<file path="src/rtl/sa2_squarer.sv">
// sa2_squarer: free-running shift-and-add squarer with a saturating registered result
module sa2_squarer #(
  parameter int W = 8
) (
  input  logic [W-1:0] a,
  input  logic         reset,
  input  logic         clk,
  output logic [W-1:0] q
);
  localparam int CW = (W > 1) ? $clog2(W) : 1;
  localparam logic [CW-1:0] LAST = CW'(W - 1);
  typedef enum logic [1:0] {LOAD, ITER, DONE} state_t;
  state_t state, nxt;
  logic [2*W-1:0] acc, mcand;
  logic [W-1:0] mplier;
  logic [CW-1:0] cnt;
  logic load, iter, done;
  always_ff @(posedge clk or posedge reset)
    if (reset) state <= LOAD;
    else state <= nxt;
  always_comb
    nxt = state == LOAD ? ITER : state == ITER ? (cnt == LAST ? DONE : ITER) : LOAD;
  always_comb begin
    load = state == LOAD;
    iter = state == ITER;
    done = state == DONE;
  end
  // any bit above the low W of the square means it no longer fits in q
  always_ff @(posedge clk or posedge reset)
    if (reset) begin
      q      <= '0;
      acc    <= '0;
      mcand  <= '0;
      mplier <= '0;
      cnt    <= '0;
    end else if (load) begin
      mcand  <= {{W{1'b0}}, a};
      mplier <= a;
      acc    <= '0;
      cnt    <= '0;
    end else if (iter) begin
      acc    <= mplier[0] ? acc + mcand : acc;
      mcand  <= mcand << 1;
      mplier <= mplier >> 1;
      cnt    <= cnt + 1'b1;
    end else if (done) begin
      q <= |acc[2*W-1:W] ? '1 : acc[W-1:0];
    end
endmodule

</file>
<file path="config.mk">
export PLATFORM = ihp-sg13g2
export DESIGN_NAME = sa2_squarer
export DESIGN_NICKNAME = d
export VERILOG_FILES = /design/src/rtl/sa2_squarer.sv
export SDC_FILE = /design/constraint.sdc
export NUM_CORES = 1
export LEC_CHECK = 0
export ABC_AREA = 1
export ABC_CLOCK_PERIOD_IN_PS = 2400
export BUFFER_PORTS_ARGS = -buffer_cell sg13g2_buf_2
export CAP_MARGIN = 25
export CORE_ASPECT_RATIO = 1.75
export CORE_MARGIN = 20
export CORE_UTILIZATION = 60
export DETAILED_ROUTE_END_ITERATION = 6
export PLACE_DENSITY = 0.82
export SLEW_MARGIN = 20
export SYNTH_ARGS = -nofsm -noshare
export SYNTH_HDL_FRONTEND = slang
export SYNTH_SLANG_ARGS = --single-unit
</file>
<file path="constraint.sdc">
create_clock -name clk -period 2.4 [get_ports clk]
set_clock_uncertainty 0.2 [all_clocks]
set_input_delay 0.36 -clock clk [delete_from_list [all_inputs] [get_ports clk]]
set_output_delay 0.36 -clock clk [all_outputs]
set_load 0.03 [all_outputs]
</file>
<file path="ihp-sg13g2_excerpts/config.mk">
# Excerpt of ihp-sg13g2/config.mk
# A value set with ?= is a default, which the design's own settings replace.
export DONT_USE_CELLS += \
sg13g2_lgcp_1 \
sg13g2_sighold \
sg13g2_slgcp_1 \
sg13g2_dfrbp_2
export IO_PLACER_V ?= Metal2
export IO_PLACER_H ?= Metal3
export CORE_MARGIN ?= 17.5
export PLACE_DENSITY ?= 0.65
export MIN_ROUTING_LAYER    ?= Metal2
export MAX_ROUTING_LAYER    ?= Metal5
</file>
<file path="ihp-sg13g2_excerpts/tech.lef">
# Excerpt of ihp-sg13g2/lef/sg13g2_tech.lef
LAYER Metal1
  TYPE ROUTING ;
  DIRECTION HORIZONTAL ;
  PITCH 0.42 ;
  WIDTH 0.16 ;
END Metal1
LAYER Metal2
  TYPE ROUTING ;
  DIRECTION VERTICAL ;
  PITCH 0.48 ;
  WIDTH 0.20 ;
END Metal2
LAYER Metal3
  TYPE ROUTING ;
  DIRECTION HORIZONTAL ;
  PITCH 0.42 ;
  WIDTH 0.20 ;
END Metal3
LAYER Metal4
  TYPE ROUTING ;
  DIRECTION VERTICAL ;
  PITCH 0.48 ;
  WIDTH 0.20 ;
END Metal4
LAYER Metal5
  TYPE ROUTING ;
  DIRECTION HORIZONTAL ;
  PITCH 0.42 ;
  WIDTH 0.20 ;
END Metal5
# Excerpt of ihp-sg13g2/lef/sg13g2_stdcell.lef
SITE CoreSite
  CLASS CORE ;
  SIZE 0.48 BY 3.78 ;
END CoreSite
</file>
<file path="ihp-sg13g2_excerpts/setRC.tcl">
# Excerpt of ihp-sg13g2/setRC.tcl
# Resistance in kohm and capacitance in pF, per um of wire. Final timing uses extracted values instead.
set_layer_rc -layer Metal2 -resistance 2.53519E-03 -capacitance 1.69121E-04
set_layer_rc -layer Metal3 -resistance 1.54329E-03 -capacitance 1.82832E-04
set_layer_rc -layer Metal4 -resistance 6.31424E-04 -capacitance 1.66454E-04
set_layer_rc -layer Metal5 -resistance 6.84051E-04 -capacitance 8.57431E-05
set_wire_rc -signal -resistance 2.07259E-03 -capacitance 1.73072E-04
set_wire_rc -clock -resistance 2.48603E-03 -capacitance 1.44812E-04
</file>
<file path="ihp-sg13g2_excerpts/cells.lib">
/* An excerpt, not the whole library; the values are those that the flow read. Cells: for some kinds
   of gate, the type with the most total area after synthesis of run 1. It also covers part of the
   worst setup path after synthesis of run 1. Delay tables are given for some arcs of that path, cut
   to the rows and columns near its slews and loads. Other cells, attributes and tables are omitted.
   */
/* ihp-sg13g2/lib/sg13g2_stdcell_typ_1p20V_25C.lib */
library (sg13g2_stdcell_typ_1p20V_25C) {
  delay_model : table_lookup;
  capacitive_load_unit (1,pf);
  leakage_power_unit : "1pW";
  time_unit : "1ns";
  voltage_unit : "1V";
  nom_temperature : 25;
  nom_voltage : 1.2;
  operating_conditions (sg13g2_stdcell_typ_1p20V_25C) {
    process : 1;
    temperature : 25;
    voltage : 1.2;
  }
  lu_table_template (TIMING_DELAY_7x7ds1) {
    variable_1 : input_net_transition;
    variable_2 : total_output_net_capacitance;
  }
  cell (sg13g2_dfrbpq_1) {
    area : 48.9888;
    cell_leakage_power : 510.516;
    pin (Q) {
      direction : "output";
      function : "IQ";
      max_capacitance : 0.3;
      timing () {
        related_pin : "CLK";
        timing_sense : non_unate;
        timing_type : rising_edge;
        cell_rise (TIMING_DELAY_7x7ds1) {
          index_1 ("0.0186, 0.0966");
          index_2 ("0.001, 0.0234, 0.039");
          values ( \
            "0.156312, 0.221556, 0.264872", \
            "0.193883, 0.259702, 0.303134" \
          );
        }
      }
    }
    pin (CLK) {
      direction : "input";
      capacitance : 0.00276968;
    }
    pin (D) {
      direction : "input";
      capacitance : 0.00141962;
    }
    pin (RESET_B) {
      direction : "input";
      capacitance : 0.00508666;
    }
    ff (IQ,IQN) {
      clear : "RESET_B'";
      clocked_on : "CLK";
      next_state : "D";
    }
  }
  cell (sg13g2_nand2_1) {
    area : 7.2576;
    cell_leakage_power : 81.2456;
    pin (Y) {
      direction : "output";
      function : "!(A*B)";
      max_capacitance : 0.3;
      timing () {
        related_pin : "A";
        timing_sense : negative_unate;
        timing_type : combinational;
        cell_rise (TIMING_DELAY_7x7ds1) {
          index_1 ("0.0186, 0.0966");
          index_2 ("0.001, 0.0234, 0.039");
          values ( \
            "0.022718, 0.0868603, 0.130096", \
            "0.0437056, 0.129513, 0.174291" \
          );
        }
      }
    }
    pin (A) {
      direction : "input";
      capacitance : 0.00288593;
    }
    pin (B) {
      direction : "input";
      capacitance : 0.00297812;
    }
  }
  cell (sg13g2_nand2_2) {
    area : 10.8864;
    pin (Y) {
      direction : "output";
      function : "!(A*B)";
      max_capacitance : 0.6;
      timing () {
        related_pin : "A";
        timing_sense : negative_unate;
        timing_type : combinational;
        cell_rise (TIMING_DELAY_7x7ds1) {
          index_1 ("0.0186, 0.0966");
          index_2 ("0.001, 0.0468");
          values ( \
            "0.0204448, 0.0866931", \
            "0.0389719, 0.129352" \
          );
        }
        cell_fall (TIMING_DELAY_7x7ds1) {
          index_1 ("0.0186, 0.0966, 0.174");
          index_2 ("0.001, 0.0468, 0.078");
          values ( \
            "0.027759, 0.128487, 0.194985", \
            "0.0486642, 0.169885, 0.237191", \
            "0.0604594, 0.205843, 0.277278" \
          );
        }
      }
    }
    pin (A) {
      direction : "input";
      capacitance : 0.00559162;
    }
    pin (B) {
      direction : "input";
      capacitance : 0.00571313;
    }
  }
  cell (sg13g2_nand3_1) {
    area : 9.072;
    pin (Y) {
      direction : "output";
      function : "!(A*B*C)";
      max_capacitance : 0.3;
      timing () {
        related_pin : "A";
        timing_sense : negative_unate;
        timing_type : combinational;
        cell_rise (TIMING_DELAY_7x7ds1) {
          index_1 ("0.0186, 0.0966, 0.174");
          index_2 ("0.001, 0.0234");
          values ( \
            "0.0256186, 0.0893872", \
            "0.0492942, 0.132368", \
            "0.0610425, 0.166523" \
          );
        }
        cell_fall (TIMING_DELAY_7x7ds1) {
          index_1 ("0.0186, 0.0966, 0.174");
          index_2 ("0.001, 0.0234, 0.039");
          values ( \
            "0.0439296, 0.180243, 0.273306", \
            "0.0694206, 0.217081, 0.310674", \
            "0.0856332, 0.252329, 0.347774" \
          );
        }
      }
    }
    pin (A) {
      direction : "input";
      capacitance : 0.00287977;
    }
    pin (B) {
      direction : "input";
      capacitance : 0.00300949;
    }
    pin (C) {
      direction : "input";
      capacitance : 0.00297917;
    }
  }
  cell (sg13g2_o21ai_1) {
    area : 9.072;
    cell_leakage_power : 126.64;
    pin (Y) {
      direction : "output";
      function : "!((A1+A2)*B1)";
      max_capacitance : 0.3;
      timing () {
        related_pin : "A1";
        timing_sense : negative_unate;
        timing_type : combinational;
        cell_rise (TIMING_DELAY_7x7ds1) {
          index_1 ("0.0186, 0.0966");
          index_2 ("0.001, 0.0234");
          values ( \
            "0.0668415, 0.223627", \
            "0.0953483, 0.256032" \
          );
        }
      }
    }
    pin (A1) {
      direction : "input";
      capacitance : 0.00337155;
    }
    pin (A2) {
      direction : "input";
      capacitance : 0.0033406;
    }
    pin (B1) {
      direction : "input";
      capacitance : 0.00320963;
    }
  }
}
</file>
* Yosys cells after proc, flatten, opt, wreduce, memory -nomap -nowiden *
Cells that the tools add are included.

operators by class
  muxes and demuxes = 13
  reductions and logical operators = 6
  equality and inequality tests = 3
  add/sub/neg operators = 2
  bitwise logic cells = 2

operators with widths
  cell                 number
  $mux 16              5
  $mux 8               3
  $add 16x16->16       1
  $reduce_or 8->1      1
  $mux 2               3
  $mux 3               2
  $reduce_bool 2->1    2
  $add 3x1->3 const B  1
  $eq 3x3->1 const B   1
  $reduce_and 3->1     1
  $eq 2x1->1 const B   1
  $eq 2x2->1 const B   1
  $logic_not 2->1      1
  $not 1->1            2
  $reduce_and 2->1     1

word-level totals
  word-level logic and storage cells = 32
  output and inout port bits = 8
  flip-flop bits (word level) = 53
  bits of input ports = 10

* Logic depth before layout (Yosys ltp) *
Gate-level depths: netlist of run 1.

  depth in word-level cells = 4
  depth in mapped cells = 20
  mapped depth without buffers = 20

* Least setup slack after synthesis of run 1 *
No wires, ideal clock.

  path kind = register -> register
  from = register mcand[0]
  to = register acc[14]
  period minus slack after synthesis = 1695 ps
  stages on the path, launching flop included = 21
  path slack = 705 ps
  buffers on the path = 0
  arrival time = 1377 ps
  setup time = 117 ps
  data required time = 2083 ps
  cells stage by stage = dfrbpq_1 -> nand2_2 -> o21ai_1 -> nand2_2 -> nand2_2 -> nand2_2 -> nand3_1 -> nand2_2 -> nand2_2 -> nand3_1 -> nand2_2 -> nand3_1 -> nand2_2 -> nand3_1 -> nand2_2 -> nand2_2 -> nand2_2 -> nand2_2 -> nand2_2 -> nand3_1 -> nand2_1

on the way
  longest elaborated chain between the ends = 4

ends and longest elaborated chain
  item                      line  source
  start: declaration        14    logic [2*W-1:0] acc, mcand;
  start signal: assignment  37    mcand <= {{W{1'b0}}, a};
  start signal: assignment  43    mcand <= mcand << 1;
  $add 16x16->16            42    acc <= mplier[0] ? acc + mcand : acc;
  $mux 16                   42
  $mux 16                   41    end else if (iter) begin
  $mux 16                   36    end else if (load) begin
  end signal: assignment    42
  end: declaration          14

No other way between the ends. The select of a mux whose other input is x is not followed.
A chain may end at the register's enable or synchronous reset.

* Final worst setup path of run 1 *
  from = register mcand[0]
  to = register acc[15]

Same word-level chain as after synthesis.

* Use of the excerpt's cells after synthesis of run 1 *
cells by type
  cell type                      number  area (sq um)
  dfrbpq_1                       53      2596.4
  nand2_1                        91      660.4
  nand3_1                        31      281.2
  o21ai_1                        30      272.2
  nand2_2                        19      206.8
  types not in the excerpt (17)  130     1037.8
  all cells                      354     5054.9

* Cell delays on the worst setup path before layout of run 1 *
No wires, ideal clock.

start of the path
  path kind = register -> register
  clock arrival at the launching flip-flop = 0.0000 ns

arcs
  cell type  pins    edges       input slew (ns)  fanout  load capacitance (pF)  arc delay (ns)
  dfrbpq_1   CLK->Q  rise->rise  0.0000           4       0.0148                 0.1874
  nand2_2    A->Y    rise->fall  0.0701           4       0.0124                 0.0700
  o21ai_1    A1->Y   fall->rise  0.0570           2       0.0092                 0.1386
  nand2_2    A->Y    rise->fall  0.1275           2       0.0080                 0.0735
  nand2_2    A->Y    fall->rise  0.0546           2       0.0092                 0.0428
  nand2_2    A->Y    rise->fall  0.0381           3       0.0082                 0.0497
  nand3_1    A->Y    fall->rise  0.0459           2       0.0086                 0.0578
  nand2_2    A->Y    rise->fall  0.0604           2       0.0083                 0.0569
  nand2_2    A->Y    fall->rise  0.0444           2       0.0059                 0.0345
  nand3_1    A->Y    rise->fall  0.0317           2       0.0084                 0.0937
  nand2_2    A->Y    fall->rise  0.0939           2       0.0059                 0.0479
  nand3_1    A->Y    rise->fall  0.0372           2       0.0084                 0.0957
  nand2_2    A->Y    fall->rise  0.0946           3       0.0088                 0.0538
  nand3_1    A->Y    rise->fall  0.0426           1       0.0055                 0.0799
  nand2_2    A->Y    fall->rise  0.0740           2       0.0087                 0.0476
  nand2_2    A->Y    rise->fall  0.0383           2       0.0083                 0.0500
  nand2_2    A->Y    fall->rise  0.0466           2       0.0086                 0.0395
  nand2_2    A->Y    rise->fall  0.0328           1       0.0055                 0.0418
  nand2_2    A->Y    fall->rise  0.0334           1       0.0029                 0.0269
  nand3_1    A->Y    rise->fall  0.0226           1       0.0028                 0.0565
  nand2_1    A->Y    fall->rise  0.0510           1       0.0014                 0.0328

at the end point
  arrival time = 1.3773 ns
  data required time = 2.0827 ns
  path slack = 0.7054 ns

==> results by group, run 1 <==
Run status
  – Outcome: finished, final reports clean

Clock tree
  – Number of buffers inserted by post-CTS setup repair: 0
  – Clock transition at the registers of the reported paths: roughly 50 ps
  – Number of buffers on the longest clock path: 2
  – Hold bufs inserted after CTS: 0
  – Number of cells upsized or downsized after cts: 0
  – Number of H-tree levels: 3
  – Clock Sinks: 53
  – Library cell used as clock root buffer: sg13g2_buf_4
  – Clock buffers created by TritonCTS: 9
  – Insertion delay of the later-clocked pin in the worst-skew pair: 230 ps
  – TritonCTS clock tree: done

Timing
  – Worst-margin pin slew: 550 ps
  – Final worst-path cycle share: 78.7%
  – Count of pins over their slew limit: 0
  – Final Worst Setup Slack: 510 ps
  – Max Fclk: about 0.53 GHz
  – Number of max-fanout violations in the final report: 0
  – Time the final worst path needs with I/O delays and setup: 1890 ps
  – Setup-failing EPs final: 0
  – Worst slew margin relative to its limit: between 70% and 80%
  – RSZ-0062 raised after global routing: no
  – TNS Setup: 0 ps
  – Final hold vios: 0

Flow run
  – Number of maximum-capacitance constraint violations: 0

Logic synthesis
  – Number of unique standard cell types used by synthesis: 22
  – Flip-flop and latch count after synthesis: 53
  – Dominant register cell in the synthesized netlist: sg13g2_dfrbpq_1
  – Yosys synthesis warning count: 1
  – Gate Count Post-Synth: 354
  – Net count after synthesis: approximately 360
  – Mapped Avg Cell Area: ~14 sq um
  – Part of the Yosys area used for sequential elements: slightly above 50%
  – Area of the mapped netlist: a little over 0.005 sq mm

Floorplanning
  – Well tap count: 0
  – Overall die height: around 160 um
  – Die Outline Area: 0.0177 sq mm
  – Width of the die: 109 um
  – Initial core utilization: 62.4%
  – Core region area: 0.00810 sq mm
  – Io pins: 18
  – Number of standard-cell rows in the floorplan: 31

Final layout
  – Share of cells above drive strength 1: 12.4%
  – Share of the core filled with cells: 67.2%
  – Antenna Cells: 0
  – Layout Area Growth over Synthesis: 7.75%
  – Final layout net count: about 400

Detailed routing
  – Antenna Nets Post-Route: 0
  – DRC violations left: 0
  – Iteration-0 DRC count of the detailed router: 160
  – Detailed-route via count: 2343
  – Total iterations of the first detailed-routing run: 4
  – Total wire length: 8280 um
  – Average wire per cell in the routed design: between 20 and 25 um
  – Via-per-instance ratio: 5.92

Global route
  – Overall Global Routing Usage: 6.88%
  – Global-route wire length before repair: 13400 um
  – Pin count of the biggest net entering global routing: 9
  – Number of global-route vias before repair: 2157
  – Overflow after GRT: 0
  – Antenna violations before repair: 0

Worst setup path
  – Required time of the critical path: 2320 ps
  – Flop2flop setup slack: 510 ps
  – Maximum fanout count along the critical path: 4
  – Setup crit start kind: flop
  – Max incr delay on CP: 220 ps
  – Classification of the worst setup path: flop to flop
  – Cell with the most instances on the worst path: sg13g2_nand2_2
  – Worst Setup SP: mcand[0]
  – Slowest cell on crit path: sg13g2_dfrbpq_1
  – Arrival @ worst endpoint: roughly 1800 ps
  – Startpoint of the worst-slack reg-to-reg timing path: mcand[0]
  – CP cell instances: nand2_2, o21ai_1, nand2_2, nand2_2, nand2_2, nand3_1, nand3_1, nand2_1, nand3_1, nand2_1, nand3_1, nand2_2, nand2_2, nand2_2, nand2_2, nand2_2, nand2_1, nand2_1, nand3_1, nand2_1
  – Element type at the critical path end: flop

Worst hold path
  – HP Class: flop to flop
  – Hold Startpoint: cnt[2]

Place
  – Worst Setup Slack post-DPL: 545 ps
  – Post-detailed-placement half-perimeter wirelength: 6570 um
  – Input/output buffers: 17
  – Global placer's final weighted congestion: around 0.47

Pwr
  – Power density over cell area: 351 mW/mm^2
  – Leakage dissipation: roughly 190 nW
  – Design Power: 1.91 mW
  – Maximum VDD drop: 0.00340 V
## path summary, 6_finish.rpt
check	end	cells after the start
worst min register to register	cnt[2]	1
max in group asynchronous	acc[15]	5
worst max register to register	acc[15]	20
worst min-delay path	cnt[2]	1
worst max-delay path	acc[15]	20
min in group asynchronous	mcand[4]	2
## layer usage
| metal | share of wire [%] | vias up | GRT usage, % | wire length (um) |
|---|---|---|---|---|
| Metal3 | 34 | 69 | 8.04 | 2840 |
| Metal2 | 59 | 1024 | 21.4 | 4930 |
| Metal5 | 0.30 | - | 0 | 25 |
| Metal1 | - | 1245 | - | - |
| Metal4 | 5.9 | 5 | 0.0274 | 486 |
## final cells by class
cell class                      count  area (sq um)
Clock buffer                        9           131
Clock inverter                      3          16.3
Fill cell                         439          2650
Inverter                           51           281
Multi-Input combinational cell    241          2100
Sequential cell                    53          2600
Timing Repair Buffer               39           318
## registers in the layout, summed over array words and instances (netlist names)
name    count
cnt         3
mplier      8
acc        16
mcand      16
state       2
q           8
## layout by cell type (no fill, tap or decap)
cell             instances
sg13g2_nor4_1            1
sg13g2_nor2b_1           2
sg13g2_nand3_1          31
sg13g2_a21oi_1          16
sg13g2_nand2b_1          4
sg13g2_dfrbpq_1         53
sg13g2_a21o_1            9
sg13g2_nand4_1           1
sg13g2_buf_1            20
sg13g2_o21ai_1          30
sg13g2_buf_2            19
sg13g2_buf_4             9
sg13g2_and2_1            4
sg13g2_inv_1            52
sg13g2_nand2_1          91
sg13g2_nor2_1           20
sg13g2_a22oi_1           1
sg13g2_nand3b_1          4
sg13g2_inv_2             2
sg13g2_nor3_1            2
sg13g2_xor2_1            4
sg13g2_xnor2_1           2
sg13g2_nand2_2          19
## synth_stat cells (all sizes together) (2+ instances only)
cell type / count / area share, %
dfrbpq: 53 / 51
nor2b: 2 / 0.36
a21o: 9 / 2.3
xnor2: 2 / 0.57
nand3b: 4 / 1.0
nor2: 20 / 2.9
xor2: 4 / 1.1
buf: 9 / 1.4
and2: 4 / 0.72
nand2: 110 / 17
o21ai: 30 / 5.4
inv: 51 / 5.6
nor3: 2 / 0.36
nand2b: 4 / 0.72
a21oi: 16 / 2.9
nand3: 31 / 5.6
## through the flow
stage | hold WS [ps] | cells | cell area (sq um)
3_3_place_gp | 81.7 | 384 | 5300
5_1_grt | 115 | 396 | 5450
4_1_cts | 107 | 396 | 5450
3_5_place_dp | 91.0 | 384 | 5300
6_report | 99.4 | 396 | 5450
2_1_floorplan | 62.4 | 354 | 5050
## worst max-delay path, delay by kind of cell (launching register included)
kind,cells,cell delay (ps)
compound gates,1,160
flops,1,220
simple gates,19,1210
## where the power goes
| part | internal (mW) | switching [mW] |
|---|---|---|
| clock | 0.142 | 0.184 |
| combinational | 0.109 | 0.173 |
| sequential | 1.26 | 0.0389 |
| total | 1.52 | 0.396 |
## cells by family (layout without fill, tap and decap cells)
group	Yosys count	after routing	share of synthesized area, %
buf+inv	60	102	7.00
compound gates	56	56	10.7
xor+xnor	6	6	1.72
simple gates	179	179	29.2
flops	53	53	51.4
(Power assumes the default switching activity.)
==> run 2, diff against run 1 <==
--- a/config.mk
+++ b/config.mk
@@ -5,15 +5,15 @@
 export SDC_FILE = /design/constraint.sdc
 export NUM_CORES = 1
 export LEC_CHECK = 0
-export ABC_AREA = 1
-export ABC_CLOCK_PERIOD_IN_PS = 2400
+export ABC_AREA = 0
+export ABC_CLOCK_PERIOD_IN_PS = 1900
 export BUFFER_PORTS_ARGS = -buffer_cell sg13g2_buf_2
 export CAP_MARGIN = 25
 export CORE_ASPECT_RATIO = 1.75
 export CORE_MARGIN = 20
 export CORE_UTILIZATION = 60
 export DETAILED_ROUTE_END_ITERATION = 6
-export PLACE_DENSITY = 0.82
+export PLACE_DENSITY = 0.81
 export SLEW_MARGIN = 20
 export SYNTH_ARGS = -nofsm -noshare
 export SYNTH_HDL_FRONTEND = slang
==> constraint.sdc (replaced) <==
create_clock -name clk -period 1.9 [get_ports clk]
set_clock_uncertainty 0.2 [all_clocks]
set_input_delay 0.285 -clock clk [delete_from_list [all_inputs] [get_ports clk]]
set_output_delay 0.285 -clock clk [all_outputs]
set_load 0.03 [all_outputs]
==> run 2 against run 1 <==
  * The flow now finishes with violations (setup timing)
  * Critical path depth down 6
  * Clock power up 25%
  * Sequential power up 33%
  * Count of clock-buffer cells in the layout unchanged
  * Synthesized cell count up 0.28%
  * Sequential cell count unchanged
  * Worst setup slack worse by 570 ps
  * Die area up 4.4%
  * Critical endpoint is now acc[13]
  * Highest routed layer unchanged
==> results by group, run 2 <==
Floorplanning
  – Overall die height: 165 um (was 161 um)
  – Io pins: 18 (unchanged)
  – Die Outline Area: 0.0184 sq mm (was 0.0177 sq mm)
  – Initial core utilization: 62.6% (was 62.4%)
  – Core region area: 0.00859 sq mm (was 0.00810 sq mm)
  – Well tap count: 0 (unchanged)
  – Number of standard-cell rows in the floorplan: 32 (was 31)
  – Width of the die: 112 um (was 109 um)

Logic synthesis
  – Top post-synthesis cells by count: 55 x sg13g2_nand2_1, 53 x sg13g2_dfrbpq_1, 52 x sg13g2_o21ai_1 (was 91 x sg13g2_nand2_1, 53 x sg13g2_dfrbpq_1, 49 x sg13g2_inv_1)
  – Flip-flop and latch count after synthesis: 53 (unchanged)
  – Xor/xnor cell area share of the yosys netlist: 3.78% (was 1.72%)
  – Largest family of logic cells by synthesized area: compound AO/OA/AOI/OAI gates (was simple AND/OR/NAND/NOR gates)
  – Largest cells by area after synthesis: sg13g2_dfrbpq_1 48%, sg13g2_o21ai_1 8.8%, sg13g2_nand2_1 7.4% (was sg13g2_dfrbpq_1 51%, sg13g2_nand2_1 13%, sg13g2_nand3_1 5.6%)
  – Yosys synthesis warning count: 1 (unchanged)
  – Part of the Yosys area used for sequential elements: 48.3% (was 51.4%)
  – Post-synthesis mux area share: 2.02% (was 0%)
  – Area of the mapped netlist: 0.00538 sq mm (was 0.00505 sq mm)
  – Net count after synthesis: 365 (was 364)
  – Basic-gate share of the synthesized area counting and, or, nand and nor cells: 20.0% (was 29.2%)
  – Dominant register cell in the synthesized netlist: sg13g2_dfrbpq_1 (unchanged)
  – Area fraction in compound gates after synthesis: 20.8% (was 10.7%)
  – Number of unique standard cell types used by synthesis: 31 (was 22)
  – Dominant cell type by area after synthesis: sg13g2_dfrbpq_1 (unchanged)
  – Mapped Avg Cell Area: 15.1 sq um (was 14.3 sq um)
  – Gate Count Post-Synth: 355 (was 354)
  – Top cell type's share of synthesized area: 48.3% (was 51.4%)
  – Most repeated cell in the gate-level netlist after synthesis: sg13g2_nand2_1 (unchanged)

Worst setup path
  – Required time of the critical path: 1810 ps (was 2320 ps)
  – Reg-to-reg endpoint: acc[13] (was acc[15])
  – Startpoint of the worst-slack reg-to-reg timing path: acc[5] (was mcand[0])
  – Classification of the worst setup path: flop to flop (unchanged)
  – Maximum fanout count along the critical path: 4 (unchanged)
  – Count of cells along the worst register-to-register path: 14 (was 20)
  – Critical Path Sink: acc[13] (was acc[15])
  – Worst Setup SP: acc[5] (was mcand[0])
  – Arrival @ worst endpoint: 1870 ps (was 1810 ps)
  – Flop2flop setup slack: -60 ps (was 510 ps)
  – Setup crit start kind: flop (unchanged)
  – Element type at the critical path end: flop (unchanged)

Detailed routing
  – DRC violations left: 0 (unchanged)
  – Total iterations of the first detailed-routing run: 4 (unchanged)
  – Detailed-route via count: 2678 (was 2343)
  – Antenna Nets Post-Route: 0 (unchanged)
  – Total wire length: 9280 um (was 8280 um)
  – Average wire per cell in the routed design: 21.3 um (was 20.9 um)
  – Iteration-0 DRC count of the detailed router: 139 (was 160)
  – Via-per-instance ratio: 6.16 (was 5.92)

Clock tree
  – Hold bufs inserted after CTS: 0 (unchanged)
  – Number of H-tree levels: 3 (unchanged)
  – Number of buffers on the longest clock path: 2 (unchanged)
  – Insertion delay of the later-clocked pin in the worst-skew pair: 230 ps (about the same)
  – Clock transition at the registers of the reported paths: 50 ps (about the same)
  – Clock buffers created by TritonCTS: 9 (unchanged)
  – TritonCTS clock tree: done (unchanged)
  – Library cell used as clock root buffer: sg13g2_buf_4 (unchanged)
  – Clock Sinks: 53 (unchanged)

Global route
  – Global-route wire length before repair: 14900 um (was 13400 um)
  – Overall Global Routing Usage: 7.34% (was 6.88%)
  – Overflow after GRT: 0 (unchanged)
  – Number of global-route vias before repair: 2528 (was 2157)
  – Pin count of the biggest net entering global routing: 9 (unchanged)
  – Antenna violations before repair: 0 (unchanged)

Flow run
  – Number of maximum-capacitance constraint violations: 0 (unchanged)

Place
  – Global placer's final weighted congestion: 0.478 (was 0.474)
  – Post-detailed-placement half-perimeter wirelength: 6970 um (was 6570 um)
  – Input/output buffers: 17 (unchanged)
  – Cell area reported after detailed placement: 0.00582 sq mm (was 0.00530 sq mm)

Timing
  – Time the final worst path needs with I/O delays and setup: 1960 ps (was 1890 ps)
  – Final hold vios: 0 (unchanged)
  – Count of pins over their slew limit: 0 (unchanged)
  – Max Fclk: 0.510 GHz (was 0.529 GHz)
  – RSZ-0062 raised after global routing: yes (was no)
  – Setup-failing EPs final: 3 (was 0)
  – Number of max-fanout violations in the final report: 0 (unchanged)
  – TNS Setup: -91.4 ps (was 0 ps)
  – Final Worst Setup Slack: -59.4 ps (was 510 ps)
  – Worst-margin pin slew: 313 ps (was 550 ps)
  – Final worst-path cycle share: 103% (was 78.7%)
  – Worst slew margin relative to its limit: 87.5% (was 78.1%)

Pwr
  – Maximum VDD drop: 0.00780 V (was 0.00340 V)
  – Leakage dissipation: 185 nW (about the same)
  – Power density over cell area: 420 mW/mm^2 (was 351 mW/mm^2)

Final layout
  – Commonest non-fill, non-tap cell in the layout: sg13g2_buf_1 (was sg13g2_nand2_1)
  – Layout Area Growth over Synthesis: 13.5% (was 7.75%)
  – Largest registers: acc x16, mcand x16 (unchanged)
  – Area of all placed cells without fillers: 0.00611 sq mm (was 0.00545 sq mm)
  – Share of cells above drive strength 1: 12.4% (about the same)
  – Most used cells in the layout excluding fill and tap cells: 59 x sg13g2_buf_1, 52 x sg13g2_o21ai_1, 52 x sg13g2_nand2_1 (was 91 x sg13g2_nand2_1, 53 x sg13g2_dfrbpq_1, 52 x sg13g2_inv_1)
  – Antenna Cells: 0 (unchanged)
  – Final layout net count: 444 (was 405)

Worst hold path
  – HP Class: flop to flop (unchanged)

Run status
  – Outcome: finished with violations (was finished, final reports clean)
  – Violated checks: setup timing
-- run 2: kinds of logic after synthesis --
kind of cell / after synthesis
buffers and inverters: 44
AO/OA/AOI/OAI: 112
XOR/XNOR: 14
AND/OR/NAND/NOR: 126
flip-flops: 53
multiplexers: 6
-- run 2: final cells by class --
| class | count | area, sq um |
|---|---|---|
| clock buffer | 9 | 131 |
| clock inverter | 3 | 16.3 |
| fill | 419 | 2490 |
| inverter | 29 | 158 |
| multi-input combinational | 258 | 2530 |
| sequential | 53 | 2610 |
| timing repair buffer | 83 | 657 |
-- run 2: critical path, stage by stage, from the launching register on --
cell and delay, ps:
sg13g2_dfrbpq_1 200, sg13g2_buf_1 100, sg13g2_nor2_1 90, sg13g2_a21oi_1 50
sg13g2_nor2_1 110, sg13g2_a221oi_1 60, sg13g2_buf_2 110, sg13g2_a221oi_1 160
sg13g2_a21oi_2 110, sg13g2_buf_1 80, sg13g2_a221oi_1 150, sg13g2_o21ai_1 90
sg13g2_xor2_1 120, sg13g2_o21ai_1 90, sg13g2_nor2b_1 100
-- run 2: what timing repair did --
| item | in CTS | in global routing |
|---|---|---|
| resized for setup | 2 | 11 |
| endpoints found under the setup margin | 4 | 7 |
| gates cloned | 0 | 0 |
| pin swaps | 7 | 19 |
| setup buffers | 4 | 9 |
-- run 2: how the worst min path moves through the flow --
stage / start / to / slack [ps] / depth (start not counted)
after CTS: a[5] / mcand[5] / 100 / 4
after detailed placement: mplier[2] / mplier[2] / 90 / 2
after global routing: a[2] / mcand[2] / 100 / 4
after floorplan: mplier[1] / mplier[1] / 70 / 2
final: mplier[2] / mplier[2] / 100 / 2
after global placement: mplier[3] / mplier[3] / 80 / 2
-- run 2: report_power, final --
part | total (mW) | internal [mW] | switching, mW
Clock | 0.409 | 0.179 | 0.229
Combinational | 0.428 | 0.198 | 0.230
Sequential | 1.73 | 1.64 | 0.0871
Total | 2.56 | 2.02 | 0.547
-- run 2: per-layer routing --
| layer | GRT usage, % | wire, um | vias up |
|---|---|---|---|
| Metal1 | - | - | 1415 |
| Metal2 | 21.5 | 5350 | 1193 |
| Metal3 | 9.55 | 3370 | 68 |
| Metal4 | 0 | 514 | 2 |
| Metal5 | 0 | 38 | - |
-- run 2: per-stage QoR --
stage	setup slack [ps]	std cells	power, mW	hold WS (ps)	util, %
finish	-59.4	435	2.56	97.9	71.1
global route	-196	435	2.66	101	71.1
CTS	1.45	427	2.55	96.3	69.9
detailed placement	-37.5	411	2.12	85.6	67.7
global placement	21.3	411	2.11	79.6	67.7
floorplan	96.9	355	2.00	68.6	-
